Note: the PDK is modified. The flow below ran on IHP SG13G2 with a modified .lib file, in which the cells' delays, pin capacitances and power were randomly rescaled. The results are therefore not those of the original IHP SG13G2. The other PDK files (.lef, .gds, wire RC) are unchanged.

## src/rtl/wishbone_arbiter_pkg.sv

```systemverilog
// Shared Wishbone bus types for the LC-3b memory arbiter.
package lc3b_types;

    typedef logic [11:0]  lc3b_wb_adr;
    typedef logic [15:0]  lc3b_wb_sel;
    typedef logic [127:0] lc3b_wb_dat;

    typedef enum logic [1:0] {
        arb_none = 2'd0,
        arb_inst = 2'd1,
        arb_data = 2'd2
    } lc3b_arb_owner;

endpackage

```

## src/rtl/wishbone_arbiter.sv

```systemverilog
// Two-master Wishbone arbiter (instruction/data) in front of one memory slave.
// Alternating priority on contention, one idle turnaround cycle between grants.
module wishbone_arbiter
    import lc3b_types::*;
(
    input  logic          clk,
    input  logic          rst,

    input  logic          imem_CYC,
    input  logic          imem_STB,
    input  logic          imem_WE,
    input  lc3b_wb_adr    imem_ADR,
    input  lc3b_wb_sel    imem_SEL,
    input  lc3b_wb_dat    imem_DAT_M,
    output logic          imem_ACK,
    output logic          imem_RTY,
    output lc3b_wb_dat    imem_DAT_S,

    input  logic          dmem_CYC,
    input  logic          dmem_STB,
    input  logic          dmem_WE,
    input  lc3b_wb_adr    dmem_ADR,
    input  lc3b_wb_sel    dmem_SEL,
    input  lc3b_wb_dat    dmem_DAT_M,
    output logic          dmem_ACK,
    output logic          dmem_RTY,
    output lc3b_wb_dat    dmem_DAT_S,

    output logic          mem_CYC,
    output logic          mem_STB,
    output logic          mem_WE,
    output lc3b_wb_adr    mem_ADR,
    output lc3b_wb_sel    mem_SEL,
    output lc3b_wb_dat    mem_DAT_M,
    input  logic          mem_ACK,
    input  logic          mem_RTY,
    input  lc3b_wb_dat    mem_DAT_S,

    output lc3b_arb_owner grant_owner
);

    localparam logic [1:0] s_idle = 2'd0;
    localparam logic [1:0] s_inst = 2'd1;
    localparam logic [1:0] s_data = 2'd2;

    logic [1:0]    state_q, state_d;
    lc3b_arb_owner last_grant_q, last_grant_d;

    logic inst_req, data_req;
    logic own_inst, own_data;

    assign inst_req = imem_CYC & imem_STB;
    assign data_req = dmem_CYC & dmem_STB;

    // An abort (owner drops CYC) wins over a same-cycle mem_ACK and leaves last_grant alone.
    always_comb begin
        state_d      = state_q;
        last_grant_d = last_grant_q;
        case (state_q)
            s_idle: begin
                if (inst_req && data_req)
                    state_d = (last_grant_q == arb_data) ? s_inst : s_data;
                else if (inst_req)
                    state_d = s_inst;
                else if (data_req)
                    state_d = s_data;
            end
            s_inst: begin
                if (!imem_CYC) begin
                    state_d = s_idle;
                end else if (mem_ACK) begin
                    state_d      = s_idle;
                    last_grant_d = arb_inst;
                end
            end
            s_data: begin
                if (!dmem_CYC) begin
                    state_d = s_idle;
                end else if (mem_ACK) begin
                    state_d      = s_idle;
                    last_grant_d = arb_data;
                end
            end
            default: state_d = s_idle;
        endcase
    end

    always_ff @(posedge clk) begin
        if (rst) begin
            state_q      <= s_idle;
            last_grant_q <= arb_inst;
        end else begin
            state_q      <= state_d;
            last_grant_q <= last_grant_d;
        end
    end

    // Reset also masks the outputs combinationally so nothing leaks during the reset cycle.
    assign own_inst = ~rst & (state_q == s_inst);
    assign own_data = ~rst & (state_q == s_data);

    always_comb begin
        mem_CYC   = 1'b0;
        mem_STB   = 1'b0;
        mem_WE    = 1'b0;
        mem_ADR   = '0;
        mem_SEL   = '0;
        mem_DAT_M = '0;
        if (own_inst) begin
            mem_CYC   = imem_CYC;
            mem_STB   = imem_STB;
            mem_WE    = imem_WE;
            mem_ADR   = imem_ADR;
            mem_SEL   = imem_SEL;
            mem_DAT_M = imem_DAT_M;
        end else if (own_data) begin
            mem_CYC   = dmem_CYC;
            mem_STB   = dmem_STB;
            mem_WE    = dmem_WE;
            mem_ADR   = dmem_ADR;
            mem_SEL   = dmem_SEL;
            mem_DAT_M = dmem_DAT_M;
        end
    end

    assign imem_ACK   = own_inst & imem_CYC & mem_ACK;
    assign imem_RTY   = own_inst ? (imem_CYC & mem_RTY) : (~rst & inst_req);
    assign imem_DAT_S = own_inst ? mem_DAT_S : '0;

    assign dmem_ACK   = own_data & dmem_CYC & mem_ACK;
    assign dmem_RTY   = own_data ? (dmem_CYC & mem_RTY) : (~rst & data_req);
    assign dmem_DAT_S = own_data ? mem_DAT_S : '0;

    assign grant_owner = rst ? arb_none : lc3b_arb_owner'(state_q);

endmodule

```

## config.mk

```make
export PLATFORM = ihp-sg13g2
export DESIGN_NAME = wishbone_arbiter
export DESIGN_NICKNAME = d
export VERILOG_FILES = /design/src/rtl/wishbone_arbiter_pkg.sv /design/src/rtl/wishbone_arbiter.sv
export SDC_FILE = /design/constraint.sdc
export NUM_CORES = 1
export LEC_CHECK = 0
export BUFFER_PORTS_ARGS = -buffer_cell sg13g2_buf_2
export CORE_AREA = 35 35 263 266
export CTS_BUF_LIST = sg13g2_buf_16
export CTS_CLUSTER_DIAMETER = 150
export CTS_CLUSTER_SIZE = 7
export DETAILED_ROUTE_END_ITERATION = 7
export DIE_AREA = 0 0 298 301
export LIB_FILES = /design/modified/sg13g2_stdcell_typ_1p20V_25C.lib
export SETUP_SLACK_MARGIN = 0.02
export SYNTH_ARGS = -nofsm -noshare
export SYNTH_HDL_FRONTEND = slang
export SYNTH_SLANG_ARGS = --single-unit
```

## constraint.sdc

```tcl
create_clock -name clk -period 1.79 [get_ports clk]
set_input_delay 0.4475 -clock clk [delete_from_list [all_inputs] [get_ports clk]]
set_output_delay 0.4475 -clock clk [all_outputs]
set_load 0.005 [all_outputs]
```

## ihp-sg13g2_excerpts/config.mk

```make
# Excerpt of ihp-sg13g2/config.mk
# The design's config.mk overrides what is set with ?=.
export DONT_USE_CELLS += \
sg13g2_lgcp_1 \
sg13g2_sighold \
sg13g2_slgcp_1 \
sg13g2_dfrbp_2
export MIN_ROUTING_LAYER    ?= Metal2
export MAX_ROUTING_LAYER    ?= Metal5
```

## ihp-sg13g2_excerpts/tech.lef

```lef
# Excerpt of ihp-sg13g2/lef/sg13g2_tech.lef
LAYER Metal1
  TYPE ROUTING ;
  DIRECTION HORIZONTAL ;
  PITCH 0.42 ;
  WIDTH 0.16 ;
END Metal1
LAYER Metal2
  TYPE ROUTING ;
  DIRECTION VERTICAL ;
  PITCH 0.48 ;
  WIDTH 0.20 ;
END Metal2
LAYER Metal3
  TYPE ROUTING ;
  DIRECTION HORIZONTAL ;
  PITCH 0.42 ;
  WIDTH 0.20 ;
END Metal3
LAYER Metal4
  TYPE ROUTING ;
  DIRECTION VERTICAL ;
  PITCH 0.48 ;
  WIDTH 0.20 ;
END Metal4
LAYER Metal5
  TYPE ROUTING ;
  DIRECTION HORIZONTAL ;
  PITCH 0.42 ;
  WIDTH 0.20 ;
END Metal5
# Excerpt of ihp-sg13g2/lef/sg13g2_stdcell.lef
SITE CoreSite
  CLASS CORE ;
  SIZE 0.48 BY 3.78 ;
END CoreSite
```

## ihp-sg13g2_excerpts/setRC.tcl

```tcl
# Excerpt of ihp-sg13g2/setRC.tcl
# Resistance in kohm and capacitance in pF, per um of wire. Final timing uses extracted values instead.
set_layer_rc -layer Metal2 -resistance 2.53519E-03 -capacitance 1.69121E-04
set_layer_rc -layer Metal3 -resistance 1.54329E-03 -capacitance 1.82832E-04
set_layer_rc -layer Metal4 -resistance 6.31424E-04 -capacitance 1.66454E-04
set_layer_rc -layer Metal5 -resistance 6.84051E-04 -capacitance 8.57431E-05
set_wire_rc -signal -resistance 2.07259E-03 -capacitance 1.73072E-04
set_wire_rc -clock -resistance 2.48603E-03 -capacitance 1.44812E-04
```

## ihp-sg13g2_excerpts/modified/cells.lib

```liberty
/* Modified .lib (not the original IHP SG13G2 values) */
/* An excerpt, not the whole library; the values are the modified ones that the flow read. Cells:
   for some kinds of gate, the type with the most instances after synthesis of the first run. It
   also covers part of the worst setup path after layout of the first run. Delay tables are given
   for some arcs of that path, cut to the rows and columns near its slews and loads. Further tables
   are examples, with their first few index points only. Everything else is left out. */
/* /design/modified/sg13g2_stdcell_typ_1p20V_25C.lib (modified) */
library (sg13g2_stdcell_typ_1p20V_25C) {
  delay_model : table_lookup;
  capacitive_load_unit (1,pf);
  leakage_power_unit : "1pW";
  time_unit : "1ns";
  voltage_unit : "1V";
  nom_voltage : 1.2;
  power_lut_template (POWER_7x7ds1) {
    variable_1 : input_transition_time;
    variable_2 : total_output_net_capacitance;
  }
  lu_table_template (TIMING_DELAY_7x7ds1) {
    variable_1 : input_net_transition;
    variable_2 : total_output_net_capacitance;
  }
  cell (sg13g2_a22oi_1) {
    area : 10.8486;
    cell_leakage_power : 124.979;
    pin (Y) {
      direction : "output";
      function : "!((A1*A2)+(B1*B2))";
      timing () {
        related_pin : "A1";
        timing_sense : negative_unate;
        timing_type : combinational;
        cell_rise (TIMING_DELAY_7x7ds1) {
          index_1 ("0.0186, 0.0966");
          index_2 ("0.001, 0.0234");
          values ( \
            "0.041638, 0.142873", \
            "0.0631616, 0.168519" \
          );
        }
      }
      internal_power () {
        related_pin : "B2";
        rise_power (POWER_7x7ds1) {
          index_1 ("0.0186, 0.0966");
          index_2 ("0.001, 0.0234, 0.039");
          values ( \
            "0.00374657, 0.00410035, 0.00408327", \
            "0.00336317, 0.00377297, 0.00386044" \
          );
        }
      }
    }
    pin (A1) {
      direction : "input";
      capacitance : 0.00297947;
    }
    pin (A2) {
      direction : "input";
      capacitance : 0.00297186;
    }
    pin (B1) {
      direction : "input";
      capacitance : 0.00291636;
    }
    pin (B2) {
      direction : "input";
      capacitance : 0.00289477;
    }
  }
  cell (sg13g2_and2_1) {
    area : 9.072;
    cell_leakage_power : 159.628;
    pin (X) {
      direction : "output";
      function : "(A*B)";
      timing () {
        related_pin : "A";
        timing_sense : positive_unate;
        timing_type : combinational;
        cell_rise (TIMING_DELAY_7x7ds1) {
          index_1 ("0.0186, 0.0966");
          index_2 ("0.001, 0.0234");
          values ( \
            "0.078231, 0.159397", \
            "0.116215, 0.198529" \
          );
        }
      }
      internal_power () {
        related_pin : "B";
        rise_power (POWER_7x7ds1) {
          index_1 ("0.0186, 0.0966, 0.174");
          index_2 ("0.001, 0.0234, 0.039");
          values ( \
            "0.00778735, 0.00818844, 0.00819078", \
            "0.00754167, 0.00790071, 0.00799671", \
            "0.00749691, 0.0077962, 0.00783085" \
          );
        }
      }
    }
    pin (A) {
      direction : "input";
      capacitance : 0.00340703;
    }
    pin (B) {
      direction : "input";
      capacitance : 0.0033984;
    }
  }
  cell (sg13g2_buf_8) {
    area : 23.5872;
    cell_leakage_power : 734.251;
    pin (X) {
      direction : "output";
      function : "A";
      timing () {
        related_pin : "A";
        timing_sense : positive_unate;
        timing_type : combinational;
        cell_rise (TIMING_DELAY_7x7ds1) {
          index_1 ("0.0966, 0.174, 0.3294");
          index_2 ("0.001, 0.1872");
          values ( \
            "0.124592, 0.223034", \
            "0.157307, 0.25836", \
            "0.204613, 0.311602" \
          );
        }
      }
      internal_power () {
        related_pin : "A";
        rise_power (POWER_7x7ds1) {
          index_1 ("0.0186, 0.0966");
          index_2 ("0.001, 0.1872, 0.312");
          values ( \
            "0.0442872, 0.0493523, 0.0496085", \
            "0.0434148, 0.0469196, 0.0481315" \
          );
        }
      }
    }
    pin (A) {
      direction : "input";
      capacitance : 0.00985065;
    }
  }
  cell (sg13g2_dfrbpq_1) {
    area : 48.9888;
    cell_leakage_power : 643.25;
    pin (Q) {
      direction : "output";
      function : "IQ";
    }
    pin (CLK) {
      direction : "input";
      capacitance : 0.00329592;
    }
    pin (D) {
      direction : "input";
      capacitance : 0.00168935;
    }
    pin (RESET_B) {
      direction : "input";
      capacitance : 0.00605313;
    }
    ff (IQ,IQN) {
      clear : "RESET_B'";
      clocked_on : "CLK";
      next_state : "D";
    }
  }
  cell (sg13g2_dfrbpq_2) {
    area : 50.8032;
    pin (Q) {
      direction : "output";
      function : "IQ";
      timing () {
        related_pin : "CLK";
        timing_sense : non_unate;
        timing_type : rising_edge;
        cell_rise (TIMING_DELAY_7x7ds1) {
          index_1 ("0.0186, 0.0966");
          index_2 ("0.001, 0.0468, 0.078");
          values ( \
            "0.209349, 0.299056, 0.353505", \
            "0.256285, 0.345981, 0.400389" \
          );
        }
      }
    }
    pin (CLK) {
      direction : "input";
      capacitance : 0.00330708;
    }
    pin (D) {
      direction : "input";
      capacitance : 0.0016937;
    }
    pin (RESET_B) {
      direction : "input";
      capacitance : 0.00610556;
    }
    ff (IQ,IQN) {
      clear : "RESET_B'";
      clocked_on : "CLK";
      next_state : "D";
    }
  }
  cell (sg13g2_inv_1) {
    area : 5.4432;
    cell_leakage_power : 44.1022;
    pin (Y) {
      direction : "output";
      function : "!(A)";
      timing () {
        related_pin : "A";
        timing_sense : negative_unate;
        timing_type : combinational;
        cell_rise (TIMING_DELAY_7x7ds1) {
          index_1 ("0.0186, 0.0966");
          index_2 ("0.001, 0.0234");
          values ( \
            "0.0236494, 0.0976314", \
            "0.0458084, 0.146486" \
          );
        }
      }
    }
    pin (A) {
      direction : "input";
      capacitance : 0.00289612;
    }
  }
  cell (sg13g2_mux2_1) {
    area : 18.144;
    cell_leakage_power : 219.242;
    pin (X) {
      direction : "output";
      function : "(!S*A0)+(S*A1)";
      timing () {
        related_pin : "A0";
        timing_sense : positive_unate;
        timing_type : combinational;
        cell_rise (TIMING_DELAY_7x7ds1) {
          index_1 ("0.0186, 0.0966");
          index_2 ("0.001, 0.0234");
          values ( \
            "0.099536, 0.188509", \
            "0.144279, 0.233672" \
          );
        }
      }
    }
    pin (A0) {
      direction : "input";
      capacitance : 0.00264152;
    }
    pin (A1) {
      direction : "input";
      capacitance : 0.00274038;
    }
    pin (S) {
      direction : "input";
      capacitance : 0.00479779;
    }
  }
  cell (sg13g2_nand2_1) {
    area : 7.2576;
    cell_leakage_power : 54.4346;
    pin (Y) {
      direction : "output";
      function : "!(A*B)";
      timing () {
        related_pin : "A";
        timing_sense : negative_unate;
        timing_type : combinational;
        cell_rise (TIMING_DELAY_7x7ds1) {
          index_1 ("0.0186, 0.0966, 0.174");
          index_2 ("0.001, 0.0234");
          values ( \
            "0.027716, 0.10597", \
            "0.0533208, 0.158006", \
            "0.0660987, 0.199236" \
          );
        }
      }
    }
    pin (A) {
      direction : "input";
      capacitance : 0.00383829;
    }
    pin (B) {
      direction : "input";
      capacitance : 0.0039609;
    }
  }
  cell (sg13g2_nor2_1) {
    area : 7.2576;
    cell_leakage_power : 83.7527;
    pin (Y) {
      direction : "output";
      function : "!(A+B)";
    }
    pin (A) {
      direction : "input";
      capacitance : 0.00334475;
    }
    pin (B) {
      direction : "input";
      capacitance : 0.00321097;
    }
  }
  cell (sg13g2_nor2b_2) {
    area : 12.7008;
    pin (Y) {
      direction : "output";
      function : "!(A+!B_N)";
      timing () {
        related_pin : "B_N";
        timing_sense : positive_unate;
        timing_type : combinational;
        cell_rise (TIMING_DELAY_7x7ds1) {
          index_1 ("0.0186, 0.0966");
          index_2 ("0.001, 0.0468");
          values ( \
            "0.0816996, 0.222541", \
            "0.121247, 0.262212" \
          );
        }
      }
    }
    pin (A) {
      direction : "input";
      capacitance : 0.00623882;
    }
    pin (B_N) {
      direction : "input";
      capacitance : 0.00294852;
    }
  }
  cell (sg13g2_o21ai_1) {
    area : 9.072;
    cell_leakage_power : 110.177;
    pin (Y) {
      direction : "output";
      function : "!((A1+A2)*B1)";
      timing () {
        related_pin : "A1";
        timing_sense : negative_unate;
        timing_type : combinational;
        cell_rise (TIMING_DELAY_7x7ds1) {
          index_1 ("0.0186, 0.0966, 0.174");
          index_2 ("0.001, 0.0234, 0.039");
          values ( \
            "0.0661731, 0.221391, 0.327674", \
            "0.0943948, 0.253472, 0.360035", \
            "0.112745, 0.280927, 0.387881" \
          );
        }
      }
    }
    pin (A1) {
      direction : "input";
      capacitance : 0.00441673;
    }
    pin (A2) {
      direction : "input";
      capacitance : 0.00437619;
    }
    pin (B1) {
      direction : "input";
      capacitance : 0.00420462;
    }
  }
  cell (sg13g2_tiehi) {
    area : 7.2576;
    cell_leakage_power : 59.8081;
    pin (L_HI) {
      direction : "output";
      function : "1";
    }
  }
}
```

# results with the modified .lib
* After elaboration in Yosys (flattened, before gate mapping)
Index checks and enable logic that the tools add are counted.
** Word-level totals
- Output and inout bits :: 421
- Logic and storage cells :: 57
- Register bits :: 4
- Bits of input ports :: 450
** Cells by class
- Bitwise gates (word level) :: 13
- Eq/ne operators :: 8
- Reductions and logical operators :: 4
- Muxes and demuxes :: 30
** Operators by type and width (number)
- 128-bit 2-to-1 mux :: 4
- 16-bit 2-to-1 mux :: 2
- 12-bit 2-to-1 mux :: 2
- 2-bit 2-to-1 mux :: 12
- 1-bit bitwise AND :: 12
- 1-bit 2-to-1 mux :: 8
- 2-bit inequality test, second input constant :: 4
- 2-bit case mux with 3 select lines :: 1
- 5-bit AND reduction :: 1
- 2-bit == test, second input constant :: 2
- 4-bit inequality test, second input constant :: 1
- 2-bit case mux with 2 select lines :: 1
- 2-bit by 1-bit == test with 1-bit output, second input constant :: 1
- 2-bit logical NOT :: 1
- 2-bit nonzero test :: 1
- 1-bit logical AND :: 1
- 1-bit NOT :: 1

* Logic depth before layout (Yosys ltp)
Gate-level depths: netlist of the first run.
- Depth after elaboration :: 5
- Mapped depth :: 7
- Mapped depth without buffers :: 4

* Worst setup path before layout of the first run
Ideal clock, no wire load.
- Path type :: register to output
- Start point :: register state_q[1]
- End point :: output port mem_DAT_M[100]
- Data arrival time :: 1.081 ns
- Cell stages (with the launch flop) :: 8
- Setup slack :: 0.262 ns
- Path buffers :: 3
- Data required time :: 1.342 ns
- Cells stage by stage :: dfrbpq_1 nor2b_2 nor2b_2 buf_8 buf_8 buf_8 a22oi_1 inv_1
** Between the ends
- Cells in the longest elaborated chain, start to end :: 4
- Elaborated cells between the ends (all ways) :: 6
- Those cells by class :: 2 x eq/ne; 2 x mux; 2 x bitwise
** Ends and longest elaborated chain
- from (decl) :: RTL line wishbone_arbiter.sv:46 : logic [1:0] state_q, state_d;
- from (signal assigned) :: RTL line wishbone_arbiter.sv:90 : state_q <= s_idle;
- from (signal assigned) :: RTL line wishbone_arbiter.sv:93 : state_q <= state_d;
- 2-bit == test :: RTL line wishbone_arbiter.sv:100 : assign own_data = ~rst & (state_q == s_data);
- 1-bit bitwise AND :: RTL line wishbone_arbiter.sv:100
- 128-bit 2-to-1 mux :: RTL line wishbone_arbiter.sv:116 : end else if (own_data) begin
- 128-bit 2-to-1 mux * :: RTL line wishbone_arbiter.sv:109 : if (own_inst) begin
- to (decl) :: RTL line wishbone_arbiter.sv:34 : output lc3b_wb_dat mem_DAT_M,
Every way passes the cells marked *; elsewhere a longest branch is shown, timed or not.

* Final worst setup path of the first run
- Start point :: register state_q[0]
- End point :: output port imem_DAT_S[49]
** Between the ends
- Cells in the longest elaborated chain, start to end :: 3
** Ends and longest elaborated chain
- 2-bit by 1-bit == test with 1-bit output :: RTL line wishbone_arbiter.sv:99 : assign own_inst = ~rst & (state_q == s_inst);
- 1-bit bitwise AND :: RTL line wishbone_arbiter.sv:99
- 128-bit 2-to-1 mux :: RTL line wishbone_arbiter.sv:128 : assign imem_DAT_S = own_inst ? mem_DAT_S : '0;
- to (decl) :: RTL line wishbone_arbiter.sv:17 : output lc3b_wb_dat imem_DAT_S,
Every way passes these cells.

* The excerpt's cells in the synthesized netlist of the first run
** Cells by type
- and2_1 :: number 259, area 2349.6 µm²
- inv_1 :: number 163, area 887.2 µm²
- a22oi_1 :: number 159, area 1724.9 µm²
- buf_8 :: number 52, area 1226.5 µm²
- nor2_1 :: number 5, area 36.3 µm²
- dfrbpq_1 :: number 4, area 196.0 µm²
- nor2b_2 :: number 4, area 50.8 µm²
- nand2_1 :: number 3, area 21.8 µm²
- mux2_1 :: number 1, area 18.1 µm²
- o21ai_1 :: number 1, area 9.1 µm²
- tiehi :: number 1, area 7.3 µm²
- other types (11) :: number 28, area 357.4 µm²
- all cells :: number 680, area 6885.1 µm²

* Slew, load and delay along the final worst setup path of the first run
With extracted wires. A load is pins plus wire; the timer also models wire resistance, so a delay can differ from the table's value at that load.
** Start of the path
- Path type :: register to output
- Clock arrival at the launching flip-flop :: 0.1616 ns
** Arc by arc
- dfrbpq_2 :: pins CLK->Q, edge in and out rise->rise, input wire delay 0.0000 ns, slew at the input 0.0230 ns, fanout 3, load capacitance 0.0159 pF, cell delay 0.2411 ns
- nor2b_2 :: pins B_N->Y, edge in and out rise->rise, input wire delay 0.0001 ns, slew at the input 0.0566 ns, fanout 2, load capacitance 0.0116 pF, cell delay 0.1336 ns
- nor2b_2 :: pins B_N->Y, edge in and out rise->rise, input wire delay 0.0002 ns, slew at the input 0.0699 ns, fanout 2, load capacitance 0.0221 pF, cell delay 0.1724 ns
- buf_8 :: pins A->X, edge in and out rise->rise, input wire delay 0.0002 ns, slew at the input 0.1141 ns, fanout 8, load capacitance 0.1373 pF, cell delay 0.2005 ns
- buf_16 :: pins A->X, edge in and out rise->rise, input wire delay 0.0060 ns, slew at the input 0.1100 ns, fanout 2, load capacitance 0.0455 pF, cell delay 0.1419 ns
- buf_16 :: pins A->X, edge in and out rise->rise, input wire delay 0.0007 ns, slew at the input 0.0384 ns, fanout 4, load capacitance 0.0591 pF, cell delay 0.1024 ns
- buf_16 :: pins A->X, edge in and out rise->rise, input wire delay 0.0001 ns, slew at the input 0.0380 ns, fanout 8, load capacitance 0.0438 pF, cell delay 0.0981 ns
- and2_1 :: pins A->X, edge in and out rise->rise, input wire delay 0.0004 ns, slew at the input 0.0335 ns, fanout 1, load capacitance 0.0066 pF, cell delay 0.1058 ns
- buf_2 :: pins A->X, edge in and out rise->rise, input wire delay 0.0001 ns, slew at the input 0.0463 ns, fanout 1, load capacitance 0.0221 pF, cell delay 0.1353 ns
** End of the path
- Data arrival time :: 1.5010 ns
- Data required time :: 1.3425 ns
- Setup slack :: -0.1585 ns

# results with the modified .lib
==> flow_metrics.env, run 1 <==
export IMPL_fmax_mhz=513.2
export IMPL_die_w_microns=298
export IMPL_synth_top_area_cell="and2_1"
export IMPL_rsz0062_at_grt="yes"
export IMPL_r2r_setup_slack_ns=0.64
export IMPL_synth_area_sq_um=6891
export IMPL_drc=0
export IMPL_dpl_hpwl_microns=75140
export IMPL_crit_end="imem_DAT_S[49]"
export IMPL_cp_common_cell="buf_16"
export IMPL_synth_ff_type="dfrbpq_1"
export IMPL_path_clk_slew_ns=0.02
export IMPL_cts_buffer_depth=2
export IMPL_start_kind="flop"
export IMPL_grt_pass1_vias=8842
export IMPL_ys_ff_latch=4
export IMPL_boundaryPins=871
export IMPL_yosysWarnings=1
export IMPL_timing_rr_start="state_q[1]"
export IMPL_grt_overflow=0
export IMPL_crit_fanout=8
export IMPL_layout_nets=2102
export IMPL_report_final_hold_viol_count=0
export IMPL_setup_tns_ns=-36.33
export IMPL_metal4_length_microns=3244
export IMPL_ant_nets=0
export IMPL_nWellTaps=0
export IMPL_wl_metal3_microns=37760
export IMPL_postLayoutCoreUtil=0.3723
export IMPL_diodes=0
export IMPL_clk_latency_ns=0.16
export IMPL_ys_top_cells_by_area="and2_1, a22oi_1, buf_8"
export IMPL_cap_viol_max_count=0
export IMPL_detail_route_wl_per_cell_microns=49.10
export IMPL_wirelength_microns=81010
export IMPL_die_h_microns=301
export IMPL_slew_headroom=0.9289
export IMPL_dr_pass1_iters=5
export IMPL_cts_tree="built"
export IMPL_required_ns=1.34
export IMPL_timing_final_ws_setup_ns=-0.1585
export IMPL_start_util=0.1335
export IMPL_first_iter_violations=839
export IMPL_cp_startpoint="state_q[0]"
export IMPL_p_per_area_nw_per_um2=82.84
export IMPL_cp_arrival_ns=1.50
export IMPL_antenna_found_initial=0
export IMPL_cts_sinks=4
export IMPL_slowest_stage="dfrbpq_2"
export IMPL_layout_drive_gt1_share=0.6461
export IMPL_synth_seq_area_share=0.02846
export IMPL_syn_inst=680
export IMPL_grt_max_degree=9
export IMPL_yosysTopAreaCellShare=0.3413
export IMPL_hold_class="flop to flop"
export IMPL_regToRegEndpoint="last_grant_q[0]"
export IMPL_via_per_inst=5.400
export IMPL_cts_htree_levels=1
export IMPL_crit_chain="nor2b_2 -> nor2b_2 -> buf_8 -> buf_16 -> buf_16 -> buf_16 -> and2_1 -> buf_2"
export IMPL_grt_use_total=0.1090
export IMPL_p_leak_nw=2380
export IMPL_setup_viol=402
export IMPL_synth_cell_types=22
export IMPL_wl_metal2_microns=39970
export IMPL_timing_final_crit_share=1.089
export IMPL_die_area_sq_um=89700
export IMPL_rows=60
export IMPL_coreArea_sq_um=51600
export IMPL_drv_slew=0
export IMPL_ir_worst_vdd_uv=2380
export IMPL_fanout_violations=0
export IMPL_synth_avg_cell_area_sq_um=10.13
export IMPL_dp_slack_ns=-0.6590
export IMPL_holdBufCountCts=0
export IMPL_worst_pin_slew_ns=0.1782
export IMPL_violations="setup timing"
export IMPL_cpPeakStageDelay_ns=0.24
export IMPL_area_growth_pct=178.8
export IMPL_vias=8910
export IMPL_grt_pass1_wl_microns=99350
export IMPL_endpoint_kind="output port"
export IMPL_outcome="complete, but fails checks"
export IMPL_globalplace_congestion=0.7342
export IMPL_numCtsBuffers=3
export IMPL_clockRootBuffer="buf_16"
export IMPL_fin_skew_ns=0.0003032
export IMPL_crit_type="flop to output port"
export IMPL_period_needed_ns=1.948
export IMPL_io_buffers=870
export IMPL_r2r_cells=6
worst min-delay path by stage:
stage,from,end,slack (ns),cells past startpoint
2_1_floorplan,last_grant_q[1],last_grant_q[1],0.35,2
3_3_place_gp,last_grant_q[1],last_grant_q[1],0.38,2
3_5_place_dp,last_grant_q[1],last_grant_q[1],0.38,2
4_1_cts,last_grant_q[1],last_grant_q[1],0.39,2
5_1_grt,last_grant_q[1],last_grant_q[1],0.42,2
6_report,last_grant_q[1],last_grant_q[1],0.38,2
state kept, by name, indices dropped and copies added, names as in the netlist:
name,flops
last_grant_q,2
state_q,2
placed cells by master, fill, tap and decap left out, types with 4 or more instances in the layout:
cell type	instances
tiehi	4
buf_8	80
buf_1	29
and2_1	251
buf_16	86
a22oi_1	159
buf_4	5
and2_2	8
nor2_1	5
inv_1	114
inv_2	49
nor2b_2	4
buf_2	832
cell families after synthesis:
family,Yosys count,synth area share
AOI/OAI and AO/OA,166,0.2621
muxes,1,0.002635
buffers and inverters,228,0.3360
DFF,4,0.02846
and+or+nand+nor,280,0.3697
other,1,0.001054
stage by stage:
stage                     hold WS [ns]  power [W]  area [sq um]  cells
after floorplan                 0.3538  0.0003388          6913    683
after global placement          0.3794  0.0009802         14990   1628
after detailed placement        0.3824  0.0009895         15030   1634
after CTS                       0.3903   0.001537         18500   1649
after global routing            0.4178   0.001647         19210   1650
final                           0.3843   0.001592         19210   1650
power breakdown:
part	switching [W]	internal, W
combinational	0.000406	0.000729
sequential	0.00000132	0.000111
clock	0.0000508	0.000291
metal layers:
metal | vias up | global-route usage | part of all wire
Metal4 | 9 | 0.005591 | 0.040
Metal1 | 4110 | - | -
Metal2 | 4404 | 0.2531 | 0.49
Metal5 | - | 0 | 0.00056
Metal3 | 387 | 0.1845 | 0.47
what timing repair did:
| item | 4_1_cts | 5_1_grt |
|---|---|---|
| setup buffers | 13 | 7 |
| setup endpoints to repair | 408 | 418 |
| gates resized for setup | 309 | 77 |
| pin swaps | 205 | 57 |
layout make-up:
type                            instances  area [sq um]
Fill cell                            3311         32390
Sequential cell                         4         199.6
Inverter                              163         976.1
Timing Repair Buffer                 1029         13480
Tie cell                                4         29.03
Clock buffer                            3         136.1
Multi-Input combinational cell        447          4389
worst max-delay path: cells and delay by family (launching register included):
family | cells | cell delay (ns)
flops | 1 | 0.24
buf+inv | 5 | 0.68
simple gates | 3 | 0.41
synth_stat cells (all sizes together), types with 2 or more instances:
cell / n
a21oi: 3
a221oi: 3
a22oi: 159
and2: 259
buf: 65
dfrbpq: 4
inv: 163
nand2: 3
nand2b: 2
nand4: 2
nor2: 5
nor2b: 7
Power figures use the tool's default switching activity.
==> inputs of run 2 (changes only) <==
--- a/config.mk
+++ b/config.mk
@@ -12,7 +12,9 @@
 export CTS_CLUSTER_SIZE = 7
 export DETAILED_ROUTE_END_ITERATION = 7
 export DIE_AREA = 0 0 298 301
+export GPL_TIMING_DRIVEN = 0
 export LIB_FILES = /design/modified/sg13g2_stdcell_typ_1p20V_25C.lib
+export PLACE_DENSITY = 0.52
 export SETUP_SLACK_MARGIN = 0.02
 export SYNTH_ARGS = -nofsm -noshare
 export SYNTH_HDL_FRONTEND = slang
# results with the modified .lib
==> run 2 against run 1 <==
Net effect:
- the run still ends with setup timing unresolved
- fmax down 3.3%
- core utilization down 3.0 points
- sequential share of layout area up 0.091 points
- total power down 6.3%
- count of clock-buffer cells in the layout unchanged
- clock skew up 0.00091 ns
- design area down 8.0%
- die area unchanged
- cell count down 0.61%
- via count down 1.0%
==> flow_metrics.env, run 2 (synthesis results as in run 1) <==
export IMPL_outcome="complete, but fails checks"
export IMPL_violations="setup timing"
export IMPL_dpl_hpwl_microns=78380
export IMPL_area_growth_pct=156.4
export IMPL_drc=0
export IMPL_fin_skew_ns=0.001211
export IMPL_dr_pass1_iters=4
export IMPL_grt_overflow=0
export IMPL_vias=8818
export IMPL_grt_max_degree=9
export IMPL_drv_slew=0
export IMPL_period_needed_ns=2.015
export IMPL_dp_cells=1616
export IMPL_fanout_violations=0
export IMPL_path_clk_slew_ns=0.02
export IMPL_hold_class="flop to flop"
export IMPL_coreArea_sq_um=51600
export IMPL_combPwrFrac=0.693
export IMPL_final_cell_mix="buf_2, and2_1, a22oi_1, inv_1, buf_8"
export IMPL_start_kind="flop"
export IMPL_required_ns=1.34
export IMPL_fin_cells=1640
export IMPL_grt_use_total=0.1127
export IMPL_timing_final_crit_share=1.126
export IMPL_total_power_w=0.001491
export IMPL_p_sw_w=0.0004307
export IMPL_timing_final_ws_setup_ns=-0.2251
export IMPL_cts_htree_levels=1
export IMPL_die_h_microns=301
export IMPL_clk_latency_ns=0.17
export IMPL_setup_viol=386
export IMPL_cts_buffer_depth=2
export IMPL_cp_arrival_ns=1.57
export IMPL_via_per_inst=5.377
export IMPL_grt_pass1_wl_microns=100900
export IMPL_start_util=0.1335
export IMPL_cap_viol_max_count=0
export IMPL_slowest_stage="dfrbpq_2"
export IMPL_cts_tree="built"
export IMPL_cp_common_cell="buf_8"
export IMPL_worstHoldPathCells=2
export IMPL_crit_fanout=8
export IMPL_p_int_w=0.001058
export IMPL_crit_chain="nor2b_2 -> nor2b_2 -> buf_8 -> buf_16 -> buf_1 -> buf_8 -> buf_8 -> and2_1 -> buf_2"
export IMPL_die_w_microns=298
export IMPL_pwr_share_clk=0.231
export IMPL_cts_sinks=4
export IMPL_clockRootBuffer="buf_16"
export IMPL_p_per_area_nw_per_um2=84.41
export IMPL_wirelength_microns=83340
export IMPL_nFillCells=3572
export IMPL_layout_drive_gt1_share=0.6321
export IMPL_seqPwrFrac=0.076
export IMPL_p_leak_nw=2387
export IMPL_slew_headroom=0.9136
export IMPL_boundaryPins=871
export IMPL_cpPeakStageDelay_ns=0.25
export IMPL_grt_pass1_vias=8632
export IMPL_holdBufCountCts=0
export IMPL_crit_type="flop to output port"
export IMPL_die_area_sq_um=89700
export IMPL_globalplace_congestion=0.7451
export IMPL_first_iter_violations=800
export IMPL_rows=60
export IMPL_rsz0062_at_grt="yes"
export IMPL_switching_share=0.2888
export IMPL_worst_pin_slew_ns=0.2167
export IMPL_ir_worst_vdd_uv=3038
export IMPL_io_buffers=870
export IMPL_report_final_hold_viol_count=0
export IMPL_seq_area_sq_um=199.6
export IMPL_fmax_mhz=496.3
export IMPL_mostFrequentLayoutCell="buf_2"
export IMPL_detail_route_wl_per_cell_microns=50.82
export IMPL_r2r_cells=5
export IMPL_layout_nets=2091
export IMPL_numCtsBuffers=3
export IMPL_nWellTaps=0
export IMPL_ant_nets=0
export IMPL_endpoint_kind="output port"
export IMPL_antenna_found_initial=5
export IMPL_reg_largest_list="last_grant_q: 2 flops, state_q: 2 flops"
export IMPL_multiInputGateArea_sq_um=4380
==> run 2: cell count changes in the layout (fill, tap and decap cells not counted), sizes merged <==
| cell | change |
|---|---|
| buf | -11 |
| antennanp | +1 |
==> run 2: per-stage QoR <==
stage          hold WS, ns  TNS [ns]  setup slack, ns  utilization  area [sq um]
2_1_floorplan       0.3538         0           0.2615            -          6913
3_3_place_gp        0.3781    -4.106          -0.1256       0.2869         14810
3_5_place_dp        0.3797   -254.07           -1.029       0.2958         15260
4_1_cts             0.3889    -71.39          -0.2703       0.3303         17050
5_1_grt             0.4086    -94.61          -0.3211       0.3424         17670
6_report            0.3873    -51.41          -0.2251       0.3424         17670
==> run 2: worst paths after layout <==
| check | startpoint | to | slack [ns] |
|---|---|---|---|
| worst min register to register | last_grant_q[1] | last_grant_q[1] | 0.39 |
| worst min-delay path | last_grant_q[1] | last_grant_q[1] | 0.39 |
| worst max register to register | state_q[0] | state_q[0] | 0.69 |
| worst max-delay path | state_q[0] | imem_DAT_S[27] | -0.23 |
==> run 2: routing by layer <==
metal,global-route usage,routed length (microns),vias up
Metal5,0,53,-
Metal4,0.005164,3202,8
Metal3,0.1896,38650,337
Metal2,0.2636,41430,4375
Metal1,-,-,4098
==> run 2: area by class of cell <==
type                    count  share of cell area
tie cells                   4            0.001643
clock buffers               3            0.007703
multi-input cells         447              0.2479
plain buffers              64             0.09633
inverters                 163             0.05217
flip-flops and latches      4             0.01130
repair buffers            954              0.5826
diodes                      1           0.0003081
==> run 2: critical path: cells and delay by family (launching register included) <==
kind / cells / cell delay [ns]
buffers and inverters: 6 / 0.78
DFF: 1 / 0.25
and+or+nand+nor: 3 / 0.38
==> run 2: what timing repair did <==
action | in CTS | in global routing
endpoints found under the setup margin | 414 | 408
setup buffers | 12 | 9
pin swaps | 25 | 22
resized for setup | 224 | 48
==> run 2: power groups by stage <==
stage	logic (W)	clock network, W	registers [W]
2_1_floorplan	0.000226	0	0.000113
4_1_cts	0.000994	0.000343	0.000113
5_1_grt	0.00109	0.000350	0.000113
3_3_place_gp	0.000858	0	0.000113
3_5_place_dp	0.000892	0	0.000113
6_report	0.00103	0.000345	0.000113
